File: config.mk
export PLATFORM = asap7
export DESIGN_NAME = fifo_wr_arbiter_flat
export DESIGN_NICKNAME = d
export VERILOG_FILES = /design/src/rtl/fifo_wr_arbiter_pkg.sv /design/src/rtl/fifo_wr_arbiter_if.sv /design/src/rtl/fifo_wr_arbiter_rr_picker.sv /design/src/rtl/fifo_wr_arbiter.sv /design/src/flat_wrapper.sv
export SDC_FILE = /design/constraint.sdc
export NUM_CORES = 1
export LEC_CHECK = 0
export BUFFER_PORTS_ARGS = -buffer_cell BUFx2_ASAP7_75t_R
export CAP_MARGIN = 20
export CORE_UTILIZATION = 43
export CORNER = BC
export CTS_CLUSTER_SIZE = 20
export DETAILED_ROUTE_END_ITERATION = 16
export HOLD_SLACK_MARGIN = 6.0
export PLACE_DENSITY = 0.83
export SYNTH_ARGS = -nofsm -noshare
export SYNTH_HDL_FRONTEND = slang
export SYNTH_SLANG_ARGS = --single-unit
File: constraint.sdc
# times in ps, capacitances in fF
create_clock -name wr_clk -period 260 [get_ports wr_clk]
set_input_delay 65 -clock wr_clk [delete_from_list [all_inputs] [get_ports wr_clk]]
set_output_delay 65 -clock wr_clk [all_outputs]
set_load 10 [all_outputs]
File: src/rtl/fifo_wr_arbiter_pkg.sv
// rtl/fifo_wr_arbiter_pkg.sv - shared types and helpers for the FIFO write arbiter
package fifo_arb_pkg;

  typedef enum logic {
    IDLE  = 1'b0,
    BURST = 1'b1
  } arb_state_t;

  // Modulo increment of a round-robin pointer over num entries.
  function automatic int rr_next(input int ptr, input int num);
    return (ptr + 1 >= num) ? 0 : ptr + 1;
  endfunction

endpackage

File: src/rtl/fifo_wr_arbiter_if.sv
// rtl/fifo_wr_arbiter_if.sv - producer handshake and FIFO write-port bundle
interface fifo_wr_arbiter_if #(
  parameter int NUM_REQ    = 4,
  parameter int DATA_WIDTH = 32
);
  logic [NUM_REQ-1:0]            req_valid;
  logic [NUM_REQ-1:0]            req_last;
  logic [NUM_REQ*DATA_WIDTH-1:0] req_data;
  logic [NUM_REQ-1:0]            req_ready;
  logic                          full;
  logic                          half_full;
  logic                          wr_en;
  logic [DATA_WIDTH-1:0]         wr_data;

  modport master (
    input  req_valid, req_last, req_data, full, half_full,
    output req_ready, wr_en, wr_data
  );

  modport slave (
    output req_valid, req_last, req_data, full, half_full,
    input  req_ready, wr_en, wr_data
  );
endinterface

File: src/rtl/fifo_wr_arbiter_rr_picker.sv
// rtl/fifo_wr_arbiter_rr_picker.sv - first valid requester at or after the pointer, with wrap
module rr_picker #(
  parameter int NUM_REQ = 4,
  parameter int GNT_W   = $clog2(NUM_REQ)
) (
  input  logic [NUM_REQ-1:0] req_valid,
  input  logic [GNT_W-1:0]   rr_ptr,
  output logic               pick_valid,
  output logic [GNT_W-1:0]   pick_id
);

  int j;

  // Scan from the farthest offset down so the nearest valid one wins last.
  always_comb begin
    pick_valid = 1'b0;
    pick_id    = '0;
    j          = 0;
    for (int i = NUM_REQ - 1; i >= 0; i--) begin
      j = int'(rr_ptr) + i;
      if (j >= NUM_REQ) j = j - NUM_REQ;
      if (req_valid[GNT_W'(j)]) begin
        pick_valid = 1'b1;
        pick_id    = GNT_W'(j);
      end
    end
  end

endmodule

File: src/rtl/fifo_wr_arbiter.sv
// rtl/fifo_wr_arbiter.sv - round-robin burst arbiter sharing one FIFO write port
module fifo_wr_arbiter
  import fifo_arb_pkg::*;
#(
  parameter int NUM_REQ    = 4,
  parameter int DATA_WIDTH = 32,
  parameter int MAX_BURST  = 16,
  parameter int GNT_W      = $clog2(NUM_REQ),
  parameter int BCNT_W     = $clog2(MAX_BURST)
) (
  input  logic                 wr_clk,
  input  logic                 wr_rst_n,
  fifo_wr_arbiter_if.master    bus,
  output logic [GNT_W-1:0]     grant_id,
  output logic                 busy,
  output logic                 throttled
);

  localparam int CW = BCNT_W + 1;

  arb_state_t       state, state_n;
  logic [GNT_W-1:0] rr_ptr;
  logic [GNT_W-1:0] pick_id;
  logic             pick_valid;
  logic [CW-1:0]    bcnt;
  logic [CW-1:0]    cap;
  logic             accept;
  logic             burst_end;
  logic             grant_load;

  rr_picker #(
    .NUM_REQ (NUM_REQ),
    .GNT_W   (GNT_W)
  ) u_picker (
    .req_valid  (bus.req_valid),
    .rr_ptr     (rr_ptr),
    .pick_valid (pick_valid),
    .pick_id    (pick_id)
  );

  assign cap  = throttled ? CW'(MAX_BURST / 2) : CW'(MAX_BURST);
  assign busy = (state == BURST);

  always_ff @(posedge wr_clk or negedge wr_rst_n) begin
    if (!wr_rst_n) state <= IDLE;
    else           state <= state_n;
  end

  always_comb begin
    state_n       = state;
    grant_load    = 1'b0;
    burst_end     = 1'b0;
    accept        = 1'b0;
    bus.req_ready = '0;
    bus.wr_en     = 1'b0;
    bus.wr_data   = '0;
    case (state)
      IDLE: begin
        if (pick_valid && !bus.full) begin
          grant_load = 1'b1;
          state_n    = BURST;
        end
      end
      BURST: begin
        bus.req_ready[grant_id] = !bus.full;
        accept      = bus.req_valid[grant_id] && !bus.full;
        bus.wr_en   = accept;
        bus.wr_data = bus.req_data[grant_id*DATA_WIDTH +: DATA_WIDTH];
        // Without an accept and with full low, the granted producer left a gap.
        if (accept) burst_end = bus.req_last[grant_id] || (bcnt + 1'b1 == cap);
        else        burst_end = !bus.full;
        if (burst_end) state_n = IDLE;
      end
      default: state_n = IDLE;
    endcase
  end

  always_ff @(posedge wr_clk or negedge wr_rst_n) begin
    if (!wr_rst_n) begin
      rr_ptr    <= '0;
      grant_id  <= '0;
      bcnt      <= '0;
      throttled <= 1'b0;
    end else begin
      if (grant_load) begin
        grant_id  <= pick_id;
        bcnt      <= '0;
        throttled <= bus.half_full;
      end else if (accept) begin
        bcnt <= bcnt + 1'b1;
      end
      if (burst_end) rr_ptr <= GNT_W'(rr_next(int'(grant_id), NUM_REQ));
    end
  end

endmodule

File: src/flat_wrapper.sv
// flat-port wrapper written by rule: the top's interface ports become plain ports
module fifo_wr_arbiter_flat import fifo_arb_pkg::*;
#(
  parameter int NUM_REQ    = 4,
  parameter int DATA_WIDTH = 32,
  parameter int MAX_BURST  = 16,
  parameter int GNT_W      = $clog2(NUM_REQ),
  parameter int BCNT_W     = $clog2(MAX_BURST)
)
  (wr_clk, wr_rst_n, grant_id, busy, throttled, bus_req_valid, bus_req_last, bus_req_data, bus_full, bus_half_full, bus_req_ready, bus_wr_en, bus_wr_data);
  fifo_wr_arbiter_if #(.NUM_REQ(NUM_REQ), .DATA_WIDTH(DATA_WIDTH)) bus_i ();
  input  logic wr_clk;
  input  logic wr_rst_n;
  output logic [GNT_W-1:0] grant_id;
  output logic busy;
  output logic throttled;
  input wire logic [$bits(bus_i.req_valid)-1:0] bus_req_valid;
  input wire logic [$bits(bus_i.req_last)-1:0] bus_req_last;
  input wire logic [$bits(bus_i.req_data)-1:0] bus_req_data;
  input wire logic [$bits(bus_i.full)-1:0] bus_full;
  input wire logic [$bits(bus_i.half_full)-1:0] bus_half_full;
  output wire logic [$bits(bus_i.req_ready)-1:0] bus_req_ready;
  output wire logic [$bits(bus_i.wr_en)-1:0] bus_wr_en;
  output wire logic [$bits(bus_i.wr_data)-1:0] bus_wr_data;
  assign bus_i.req_valid = bus_req_valid;
  assign bus_i.req_last = bus_req_last;
  assign bus_i.req_data = bus_req_data;
  assign bus_i.full = bus_full;
  assign bus_i.half_full = bus_half_full;
  assign bus_req_ready = bus_i.req_ready;
  assign bus_wr_en = bus_i.wr_en;
  assign bus_wr_data = bus_i.wr_data;
  fifo_wr_arbiter #(.NUM_REQ(NUM_REQ), .DATA_WIDTH(DATA_WIDTH), .MAX_BURST(MAX_BURST), .GNT_W(GNT_W), .BCNT_W(BCNT_W)) u_core (.wr_clk(wr_clk), .wr_rst_n(wr_rst_n), .bus(bus_i), .grant_id(grant_id), .busy(busy), .throttled(throttled));
endmodule
Word-level counts from Yosys, hierarchy flattened
Index checks and enable logic that the tools add are counted.

word-level totals
  register bits after elaboration = 11
  bits of input ports = 140
  output and inout port bits = 41
  logic and storage cells = 79

cells by class
  add/subtract/negate cells = 9
  magnitude comparators = 11
  equality and inequality tests = 1
  shift-type cells = 1
  mux-type cells = 44
  bitwise operators = 2
  reduce and logical (&&, ||, !) cells = 6

operators by type and width
  cell                                                                    number
  128-bit by 8-bit indexed part select with 32-bit output                 1
  32-bit 2-to-1 mux                                                       1
  1-bit 2-to-1 mux                                                        22
  2-bit 2-to-1 mux                                                        9
  2-bit by 4-bit < comparator with 1-bit output (second input constant)   4
  5-bit 2-to-1 mux                                                        3
  1-bit binary-select mux with 2-bit select                               6
  3-bit >= comparator (second input constant)                             4
  2-bit by 1-bit subtractor with 2-bit output (second input constant)     4
  2-bit by 1-bit adder with 3-bit output (second input constant)          2
  2-bit by 2-bit adder with 3-bit output (second input constant)          2
  5-bit by 1-bit adder with 5-bit output (second input constant)          1
  5-bit == test                                                           1
  4-bit AND                                                               1
  4-bit 2-to-1 mux                                                        1
  2-bit by 3-bit >= comparator with 1-bit output (second input constant)  1
  1-bit logical AND                                                       3
  2-bit by 3-bit < comparator with 1-bit output (second input constant)   1
  1-bit demux with 2-bit select                                           1
  2-bit by 1-bit >= comparator with 1-bit output (second input constant)  1
  1-bit case mux with 2 select lines                                      1
  2-bit nonzero test                                                      1
  1-bit logical NOT                                                       1
  1-bit logical OR                                                        1
  1-bit NOT                                                               1

Logic depth before layout (Yosys ltp)
Gate-level depths: netlist of the first run.

  depth in word-level cells = 14
  mapped depth = 7
  gate-level depth less buffers = 5

Hierarchy
Synthesis of the first run repeated with hierarchy kept, for this count alone.

unflattened totals
  cell total of the unflattened synthesis = 306
  area total of the unflattened synthesis = 30.808 µm²

modules (own cells, without submodules)
  module           instances  cells each  area an instance (µm²)  seq. area each (µm²)
  fifo_wr_arbiter  1          292         29.539                  4.170
  rr_picker        1          14          1.268                   0.000

Least setup slack after synthesis of the first run
OpenSTA, ideal clock, no wires.

  path type = reg2out
  start point = register u_core.grant_id[1]
  end point = output bus_wr_data[10]
  arrival time = 179.5 ps
  data required time = 195.0 ps
  slack = 15.5 ps
  cell stages (with the launch flop) = 7
  path buffers = 3
  cell sequence = DFFASRHQNx1 > BUFx6f > INVx1 > BUFx2 > BUFx2 > AO21x1 > OA211x2

between the ends
  longest elaborated chain between the ends = 2

RTL lines
  element                                                  RTL line               source
  from (decl)                                              fifo_wr_arbiter.sv:14  output logic [GNT_W-1:0] grant_id,
  from (signal assigned)                                   fifo_wr_arbiter.sv:86  grant_id <= pick_id;
  128-bit by 8-bit indexed part select with 32-bit output  fifo_wr_arbiter.sv:68  bus.wr_data = bus.req_data[grant_id*DATA_WIDTH +: DATA_WIDTH];
  32-bit 2-to-1 mux                                        fifo_wr_arbiter.sv:57  case (state)
  to (decl)                                                flat_wrapper.sv:24     output wire logic [$bits(bus_i.wr_data)-1:0] bus_wr_data;

Every way passes these cells.

Worst setup path in the final report of the first run
  start point = register u_core.grant_id[1]
  end point = output bus_wr_data[23]

Same word-level chain as after synthesis.

==> results of run 1 <==
-- metrics by stage --
step	area, um^2	std cells
6_report	50.7	560
5_1_grt	50.7	560
4_1_cts	50.3	558
3_5_place_dp	45.1	540
3_3_place_gp	45.1	540
2_1_floorplan	31.4	315
-- sequential cells by signal, indices dropped and copies added (netlist names) --
register          flops
u_core.bcnt           5
u_core.grant_id       2
u_core.rr_ptr         2
u_core.busy           1
u_core.throttled      1
-- where the power goes --
group / internal, W / leakage (nW) / total (W) / switching [W]
registers: 0.0000921 / 1.25 / 0.000117 / 0.0000249
logic: 0.000995 / 33.6 / 0.00206 / 0.00107
clock network: 0.0000204 / 0.174 / 0.0000420 / 0.0000216
-- kinds of logic after synthesis --
family	count (synthesis)	share of synthesized area, %
and+or+nand+nor	128	36.5
other	1	0.141
buffers and inverters	42	9.43
xor gates and xnor gates	2	1.08
AOI/OAI and AO/OA	121	39.4
DFF	11	13.5
-- area by class of cell --
type / count / area share, %
Sequential cell: 11 / 8.22
Tie cell: 11 / 0.949
Inverter: 16 / 1.50
Tap cell: 62 / 3.57
Timing Repair Buffer: 205 / 37.0
Multi-Input combinational cell: 251 / 48.2
Clock buffer: 4 / 0.575
-- synthesized netlist by cell type, drive strengths merged --
cell,n
OR3,4
BUF,26
AOI21,2
OR4,1
OR2,35
DFFASRHQN,11
NAND2,7
TIEHI,1
AO211,1
AO32,1
NOR2,4
AO21,70
AO221,2
AND2,68
OR5,2
AND3,7
INV,16
OA211,37
XNOR2,2
OAI21,3
OA21,5
-- routing by layer --
| metal | global-route usage [%] | up-vias | share of wire (%) |
|---|---|---|---|
| M1 | - | 1428 | - |
| M2 | 26.5 | 1902 | 32 |
| M3 | 24.5 | 354 | 45 |
| M4 | 4.52 | 94 | 14 |
| M5 | 5.39 | 0 | 8.3 |
| M6 | 0 | 0 | 0 |
| M7 | 0 | - | 0 |
-- worst register-to-register path, delay by kind of cell, from the launching register on --
| family | cells | stage delay [ps] |
|---|---|---|
| AO/OA/AOI/OAI | 4 | 117 |
| buffers and inverters | 3 | 54 |
| flip-flops | 1 | 40 |
-- final timing paths --
kind | start | to | depth (start not counted)
hold reg to reg | u_core.bcnt[1]$_DFFE_PN0P_ | u_core.bcnt[1]$_DFFE_PN0P_ | 2
hold / removal | wr_rst_n | u_core.busy$_DFF_PN0_ | 1
min in group wr_clk | bus_half_full | u_core.throttled$_DFFE_PN0P_ | 2
setup / recovery | u_core.grant_id[1]$_DFFE_PN0P_ | bus_wr_data[23] | 7
setup reg to reg | u_core.grant_id[0]$_DFFE_PN0P_ | u_core.rr_ptr[1]$_DFFE_PN0P_ | 7
max in group asynchronous | wr_rst_n | u_core.throttled$_DFFE_PN0P_ | 1
-- repair_timing --
item                                   in CTS  in global routing
setup endpoints to repair                  33                 34
endpoints found under the hold margin       0                  0
gates cloned                                7                  1
resized for setup                         128                  5
setup buffers                               7                  1
pin swaps                                  17                  5
==> impl_metrics.py, run 1 <==
metrics = {
    "status": {
        "status": "finished, violations left",
        "violations": "setup timing",
    },
    "routing": {
        "wirelength_mm": 1.18,
        "first_iter_violations": 76,
        "m3_length_um": 526,
        "dr.pass1.iters": 4,
        "wire_per_inst_um": 2.10,
        "drc": 0,
        "vias": 3778,
        "wl_m4_um": 170,
        "drt-m2-wl_um": 380,
        "postRouteAntennaNets": 0,
        "vias_per_cell": 6.75,
    },
    "floorplan": {
        "start_util_pct": 43.9,
        "rows": 31,
        "io_pins": 181,
        "die_h_um": 10.5,
        "core_um2": 70.5,
        "die_w_um": 10.5,
        "die-area_um2": 110,
    },
    "worst_setup_path": {
        "rrSetupSlack_ps": 38,
        "worstSetupStartpointType": "register",
        "path_cells": "BUFx6f -> BUFx12f -> AND2x2 -> AO21x1 -> OR2x2 -> OA211x2 -> BUFx6f",
        "critPathSlowestCell": "DFFASRHQNx1",
        "cpPeakStageDelay_ps": 46,
        "crit_buf_inv": 3,
        "required_ps": 195,
        "cp_common_cell": "BUFx6f",
        "worstPathMaxFanout": 12,
        "cp-end-kind": "primary output",
        "cp.arrival_ps": 207,
        "crit_family": "buffers and inverters",
        "worstSetupPathType": "reg2out",
    },
    "finish": {
        "multi_input_area_um2": 24.5,
        "final_util_pct": 71.9,
        "fillers": 379,
        "nets": 639,
        "antenna_cells": 0,
        "syn_to_final_growth_pct": 64.0,
        "final_common_cell": "BUFx2",
        "drive_gt1_share_pct": 72.5,
        "layout_common_cells": "BUFx2 (152), AO21x1 (70), AND2x2 (57)",
        "ff_latch_area_um2": 4.17,
    },
    "sta": {
        "fmax_mhz": 3670,
        "finalMaxSlewViolations": 0,
        "finalCritPeriodShare_pct": 105,
        "hold_ws_ps": 34.2,
        "max_slew_margin_pct": 76.3,
        "min_period_ps": 272,
        "layout_setup_ws_ps": -12.3,
        "tightestPinTransition_ps": 75.8,
        "hold_viol_final": 0,
        "finalSetupTns_ps": -284,
        "skew_ps": 1.58,
        "rsz0062_at_grt": "true",
        "setup_viol_count_final": 33,
    },
    "clock_tree": {
        "postCtsHoldBufs": 0,
        "cts_buffers": 3,
        "clock_latency_ps": 30,
        "tritoncts": "done",
        "cts-root-buf": "BUFx2",
        "cts.sink_count": 11,
        "clk_pin_slew_ps": 15,
        "cts_buffer_depth": 2,
        "htreeDepth": 1,
    },
    "logic_synthesis": {
        "synth_cell_types": 27,
        "synth_area_leaders": "AO21x1 (20%), AND2x2 (19%), OA211x2 (14%), DFFASRHQNx1 (13%), OR2x2 (9.9%)",
        "ys_ff_latch": 11,
        "avgSynthCellArea_um2": 0.101,
        "ys_seq_area_share_pct": 13.5,
        "syn_inst": 305,
        "synth_top_cell_by_area": "AO21x1",
        "yosysWarnings": 1,
        "yosysTopAreaCellShare_pct": 19.8,
        "synthesis.area_um2": 30.9,
    },
    "global_routing": {
        "grt_overflow_total": 0,
        "grtUsageTotal_pct": 12.5,
        "grt_pass1_vias": 3565,
        "grt_pass1_wl_mm": 1.76,
        "grt_max_degree": 36,
    },
    "run": {
        "cap_violations": 0,
    },
    "worst_hold_path": {
        "min_path_type": "in2async",
    },
    "power_and_ir_drop": {
        "leakagePower_nw": 35.1,
        "power_w": 0.00222,
        "ir_drop_mv": 10.2,
        "p_per_area_nw_per_um2": 43800,
    },
    "placed_design": {
        "pre_cts_ws_ps": 8.88,
        "gp_congestion": 0.552,
        "port_buffers": 180,
        "hpwl_um": 822,
    },
}
No activity file was read; power rests on OpenSTA's default activity.
==> run 2: changes to the inputs <==
--- a/config.mk
+++ b/config.mk
@@ -13,6 +13,7 @@
 export DETAILED_ROUTE_END_ITERATION = 16
 export HOLD_SLACK_MARGIN = 6.0
 export PLACE_DENSITY = 0.83
+export SETUP_SLACK_MARGIN = 15.0
 export SYNTH_ARGS = -nofsm -noshare
 export SYNTH_HDL_FRONTEND = slang
 export SYNTH_SLANG_ARGS = --single-unit
==> impl_metrics.py, run 2 (synthesis results as in run 1) <==
metrics = {
    "worst_setup_path": {
        "cp.depth": 7,
        "crit_buf_inv": 3,
        "rrSetupSlack_ps": 40,
        "worstSetupStartpointType": "register",
        "path_cells": "BUFx6f -> BUFx12f -> AND2x2 -> AO21x1 -> OR2x2 -> OA211x2 -> BUFx6f",
        "cp.arrival_ps": 206,
        "required_ps": 195,
        "cp_common_cell": "BUFx6f",
        "crit_family": "buffers and inverters",
        "cpPeakStageDelay_ps": 46,
        "critPathSlowestCell": "DFFASRHQNx1",
        "reg2reg_depth": 8,
        "cp-end-kind": "primary output",
        "worstPathMaxFanout": 12,
        "worstSetupPathType": "reg2out",
    },
    "finish": {
        "largest_reg_flops": 5,
        "multi_input_area_um2": 24.4,
        "reg_top3": "u_core.bcnt (5), u_core.grant_id (2), u_core.rr_ptr (2)",
        "layout_common_cells": "BUFx2 (150), AO21x1 (70), AND2x2 (58)",
        "nets": 641,
        "final_util_pct": 72.2,
        "antenna_cells": 0,
        "syn_to_final_growth_pct": 64.7,
        "final_common_cell": "BUFx2",
        "drive_gt1_share_pct": 72.6,
        "ff_latch_area_um2": 4.17,
        "finalInstanceArea_um2": 50.9,
        "largest-register": "u_core.bcnt",
        "fillers": 378,
    },
    "power_and_ir_drop": {
        "power_w": 0.00224,
        "p_per_area_nw_per_um2": 43900,
        "leakagePower_nw": 35.3,
        "ir_drop_mv": 9.88,
    },
    "run": {
        "cap_violations": 0,
    },
    "routing": {
        "vias": 3838,
        "m3_length_um": 535,
        "drc": 0,
        "wirelength_mm": 1.19,
        "vias_per_cell": 6.83,
        "dr.pass1.iters": 3,
        "postRouteAntennaNets": 0,
        "wl_m4_um": 172,
        "wire_per_inst_um": 2.11,
        "first_iter_violations": 58,
        "drt-m2-wl_um": 381,
    },
    "clock_tree": {
        "cts_buffer_depth": 2,
        "htreeDepth": 1,
        "clock_latency_ps": 30,
        "cts-root-buf": "BUFx2",
        "cts.sink_count": 11,
        "cts_buffers": 3,
        "tritoncts": "done",
        "clk_pin_slew_ps": 15,
    },
    "placed_design": {
        "gp_congestion": 0.552,
        "port_buffers": 180,
        "place_area_um2": 45.1,
        "hpwl_um": 822,
    },
    "global_routing": {
        "grt_max_degree": 36,
        "grt_pass1_vias": 3584,
        "grt_overflow_total": 0,
        "grtUsageTotal_pct": 12.5,
        "grt_pass1_wl_mm": 1.77,
    },
    "sta": {
        "skew_ps": 1.57,
        "tightestPinTransition_ps": 61.1,
        "fmax_mhz": 3680,
        "max_slew_margin_pct": 80.9,
        "layout_setup_ws_ps": -11.4,
        "hold_ws_ps": 34.2,
        "setup_viol_count_final": 33,
        "finalCritPeriodShare_pct": 104,
        "min_period_ps": 271,
        "rsz0062_at_grt": "true",
        "hold_viol_final": 0,
        "finalMaxSlewViolations": 0,
    },
    "status": {
        "status": "finished, violations left",
        "violations": "setup timing",
    },
    "worst_hold_path": {
        "min_path_type": "in2async",
    },
    "floorplan": {
        "io_pins": 181,
        "core_um2": 70.5,
        "die_w_um": 10.5,
        "die_h_um": 10.5,
        "start_util_pct": 43.9,
        "rows": 31,
        "die-area_um2": 110,
    },
}
[run 2: cell types whose count changed in the layout (fill, tap and decap cells not counted)]
cell and delta:
BUFx2 -2, BUFx3 +2, AND2x2 +1, AND2x4 -1, BUFx5 +1, BUFx6f +1
[run 2: stage by stage]
| stage | setup slack (ps) | instances | TNS, ps |
|---|---|---|---|
| CTS | -8.09 | 560 | -227 |
| floorplan | 15.5 | 315 | 0 |
| finish | -11.4 | 562 | -292 |
| global route | -14.7 | 562 | -433 |
| detailed placement | 8.88 | 540 | 0 |
| global placement | 10.6 | 540 | 0 |
[run 2: layout make-up]
class	instances	area share (%)
Clock buffer	4	0.572
Inverter	16	1.49
Multi-Input combinational cell	251	47.9
Sequential cell	11	8.19
Tap cell	62	3.55
Tie cell	11	0.944
Timing Repair Buffer	207	37.4
[run 2: routing by layer]
| metal | track usage, % | vias up | part of all wire (%) |
|---|---|---|---|
| M7 | 0 | - | 0 |
| M6 | 0 | 0 | 0 |
| M5 | 5.39 | 0 | 8.2 |
| M4 | 4.59 | 96 | 15 |
| M3 | 24.6 | 368 | 45 |
| M2 | 26.5 | 1941 | 32 |
| M1 | - | 1433 | - |
[run 2: what timing repair did]
action                     in CTS  in global routing
hold buffers                    0                  0
pin swaps                      17                  5
resized for setup             132                  8
setup buffers                   9                  0
cloned                          7                  2
setup endpoints to repair      35                 36
[run 2: worst register-to-register path: stages (launching register included)]
cell and delay (ps):
DFFASRHQNx1 46, BUFx6f 19, BUFx6f 17, NAND2x1 8, OA211x2 29, BUFx3 16, OR5x1 40, OAI21x1 12
AND3x2 21
[run 2: power by group]
part	internal (W)	total, W	switching [W]
clock	0.0000204	0.0000417	0.0000213
sequential	0.0000921	0.000119	0.0000267
combinational	0.00101	0.00208	0.00107
total	0.00112	0.00224	0.00112
[run 2: worst paths after layout]
check,start,endpoint
hold reg to reg,u_core.bcnt[1]$_DFFE_PN0P_,u_core.bcnt[1]$_DFFE_PN0P_
hold / removal,wr_rst_n,u_core.busy$_DFF_PN0_
setup / recovery,u_core.grant_id[1]$_DFFE_PN0P_,bus_wr_data[23]
min in group wr_clk,bus_half_full,u_core.throttled$_DFFE_PN0P_
setup reg to reg,u_core.grant_id[1]$_DFFE_PN0P_,u_core.bcnt[3]$_DFFE_PN0P_
max in group asynchronous,wr_rst_n,u_core.throttled$_DFFE_PN0P_
==> run 3: changes to the inputs <==
--- a/config.mk
+++ b/config.mk
@@ -9,6 +9,7 @@
 export CAP_MARGIN = 20
 export CORE_UTILIZATION = 43
 export CORNER = BC
+export CTS_BUF_LIST = BUFx16f_ASAP7_75t_R
 export CTS_CLUSTER_SIZE = 20
 export DETAILED_ROUTE_END_ITERATION = 16
 export HOLD_SLACK_MARGIN = 6.0
==> impl_metrics.py, run 3 (synthesis results as in run 1) <==
metrics = {
    "status": {
        "status": "finished, violations left",
        "violations": "setup timing",
    },
    "finish": {
        "nets": 644,
        "antenna_cells": 0,
        "fillers": 366,
        "drive_gt1_share_pct": 72.6,
        "multi_input_area_um2": 24.5,
        "syn_to_final_growth_pct": 68.3,
        "largest_reg_flops": 5,
        "largest-register": "u_core.bcnt",
        "final_util_pct": 73.8,
        "finalInstanceArea_um2": 52.1,
        "ff_latch_area_um2": 4.17,
        "final_common_cell": "BUFx2",
        "layout_common_cells": "BUFx2 (147), AO21x1 (70), AND2x2 (56)",
        "reg_top3": "u_core.bcnt (5), u_core.grant_id (2), u_core.rr_ptr (2)",
    },
    "clock_tree": {
        "clock_latency_ps": 27,
        "cts.sink_count": 11,
        "cts_buffers": 3,
        "cts-root-buf": "BUFx16f",
        "htreeDepth": 1,
        "tritoncts": "done",
        "cts_buffer_depth": 2,
        "postCtsHoldBufs": 0,
        "clk_pin_slew_ps": 6,
    },
    "floorplan": {
        "start_util_pct": 43.9,
        "die_w_um": 10.5,
        "rows": 31,
        "io_pins": 181,
        "core_um2": 70.5,
        "die_h_um": 10.5,
        "die-area_um2": 110,
    },
    "global_routing": {
        "grt_max_degree": 36,
        "grt_overflow_total": 0,
        "grt_pass1_wl_mm": 1.79,
        "grtUsageTotal_pct": 12.6,
        "grt_pass1_vias": 3579,
    },
    "sta": {
        "min_period_ps": 266,
        "rsz0062_at_grt": "true",
        "finalSetupTns_ps": -122,
        "tightestPinTransition_ps": 55.4,
        "setup_viol_count_final": 33,
        "max_slew_margin_pct": 82.7,
        "finalMaxSlewViolations": 0,
        "hold_viol_final": 0,
        "finalCritPeriodShare_pct": 102,
        "layout_setup_ws_ps": -6.15,
        "skew_ps": 0.994,
        "fmax_mhz": 3760,
    },
    "routing": {
        "first_iter_violations": 81,
        "wire_per_inst_um": 2.12,
        "dr.pass1.iters": 4,
        "vias": 3813,
        "topRoutingLayerUsed": "M5",
        "wl_m4_um": 178,
        "vias_per_cell": 6.75,
        "drt-m2-wl_um": 376,
        "drc": 0,
        "m3_length_um": 544,
        "postRouteAntennaNets": 0,
        "wirelength_mm": 1.20,
    },
    "power_and_ir_drop": {
        "swShare_pct": 48.2,
        "pwr-share-clk_pct": 5.8,
        "p_comb_share_pct": 89.0,
        "intPower_w": 0.00122,
        "p_per_area_nw_per_um2": 45200,
        "ir_drop_mv": 10.3,
        "seq_power_share_pct": 5.2,
        "leakagePower_nw": 36.5,
        "p_sw_w": 0.00113,
    },
    "worst_setup_path": {
        "worstSetupStartpointType": "register",
        "cp.arrival_ps": 201,
        "worstSetupPathType": "reg2out",
        "required_ps": 195,
        "worstPathMaxFanout": 12,
        "cp-end-kind": "primary output",
    },
    "placed_design": {
        "pre_cts_ws_ps": 8.88,
        "place_area_um2": 45.1,
        "gp_congestion": 0.552,
        "hpwl_um": 822,
        "port_buffers": 180,
    },
    "run": {
        "cap_violations": 0,
    },
    "worst_hold_path": {
        "min_path_type": "in2async",
    },
}
## run 3: cell types whose count changed in the layout (fill, tap and decap cells not counted), sizes merged
cell	delta
BUF	+2
INV	+1
## run 3: what timing repair did
action,CTS,global route
gates cloned,7,2
pin swaps,18,4
resized for setup,129,10
endpoints found under the setup margin,35,36
setup buffers,10,2
## run 3: critical path: stages, from the launching register on
cell,delay (ps)
DFFASRHQNx1,44
BUFx6f,20
BUFx12f,15
AND2x2,16
AO21x1,15
OR2x2,16
OA211x2,27
BUFx6f,17
## run 3: power by group through the flow
stage	Combinational, W	Clock [W]	Sequential (W)
CTS	0.00205	0.000137	0.000122
global route	0.00214	0.000138	0.000123
global placement	0.00166	0	0.000126
floorplan	0.00142	0	0.000117
finish	0.00209	0.000136	0.000121
detailed placement	0.00167	0	0.000126
## run 3: worst paths after layout
check	cells past startpoint	from	to	slack (ps)
setup / recovery	7	u_core.grant_id[1]$_DFFE_PN0P_	bus_wr_data[29]	-6
max in group asynchronous	1	wr_rst_n	u_core.bcnt[2]$_DFFE_PN0P_	210
hold / removal	1	wr_rst_n	u_core.busy$_DFF_PN0_	39
setup reg to reg	8	u_core.grant_id[1]$_DFFE_PN0P_	u_core.bcnt[3]$_DFFE_PN0P_	40
min in group wr_clk	2	u_core.bcnt[1]$_DFFE_PN0P_	u_core.bcnt[1]$_DFFE_PN0P_	53
hold reg to reg	2	u_core.bcnt[1]$_DFFE_PN0P_	u_core.bcnt[1]$_DFFE_PN0P_	53
## run 3: layout make-up
class                      count  share of cell area [%]
inverter                      16                    1.46
timing repair buffer         210                    37.1
multi-input combinational    251                    47.1
sequential                    11                    8.01
clock inverter                 1                  0.0840
clock buffer                   3                    1.85
tap                           62                    3.47
tie                           11                   0.924
## run 3: metal layers
layer / up-vias / GRT usage [%]
M3: 374 / 24.9
M7: - / 0
M6: 0 / 0
M2: 1904 / 27.0
M1: 1439 / -
M4: 96 / 4.48
M5: 0 / 5.09
## run 3: through the flow
step / total power [W] / hold slack [ps] / instances
3_5_place_dp: 0.00180 / 52.2 / 540
5_1_grt: 0.00240 / 41.2 / 565
4_1_cts: 0.00230 / 40.3 / 561
3_3_place_gp: 0.00178 / 52.3 / 540
2_1_floorplan: 0.00154 / 48.1 / 315
6_report: 0.00235 / 39.3 / 565
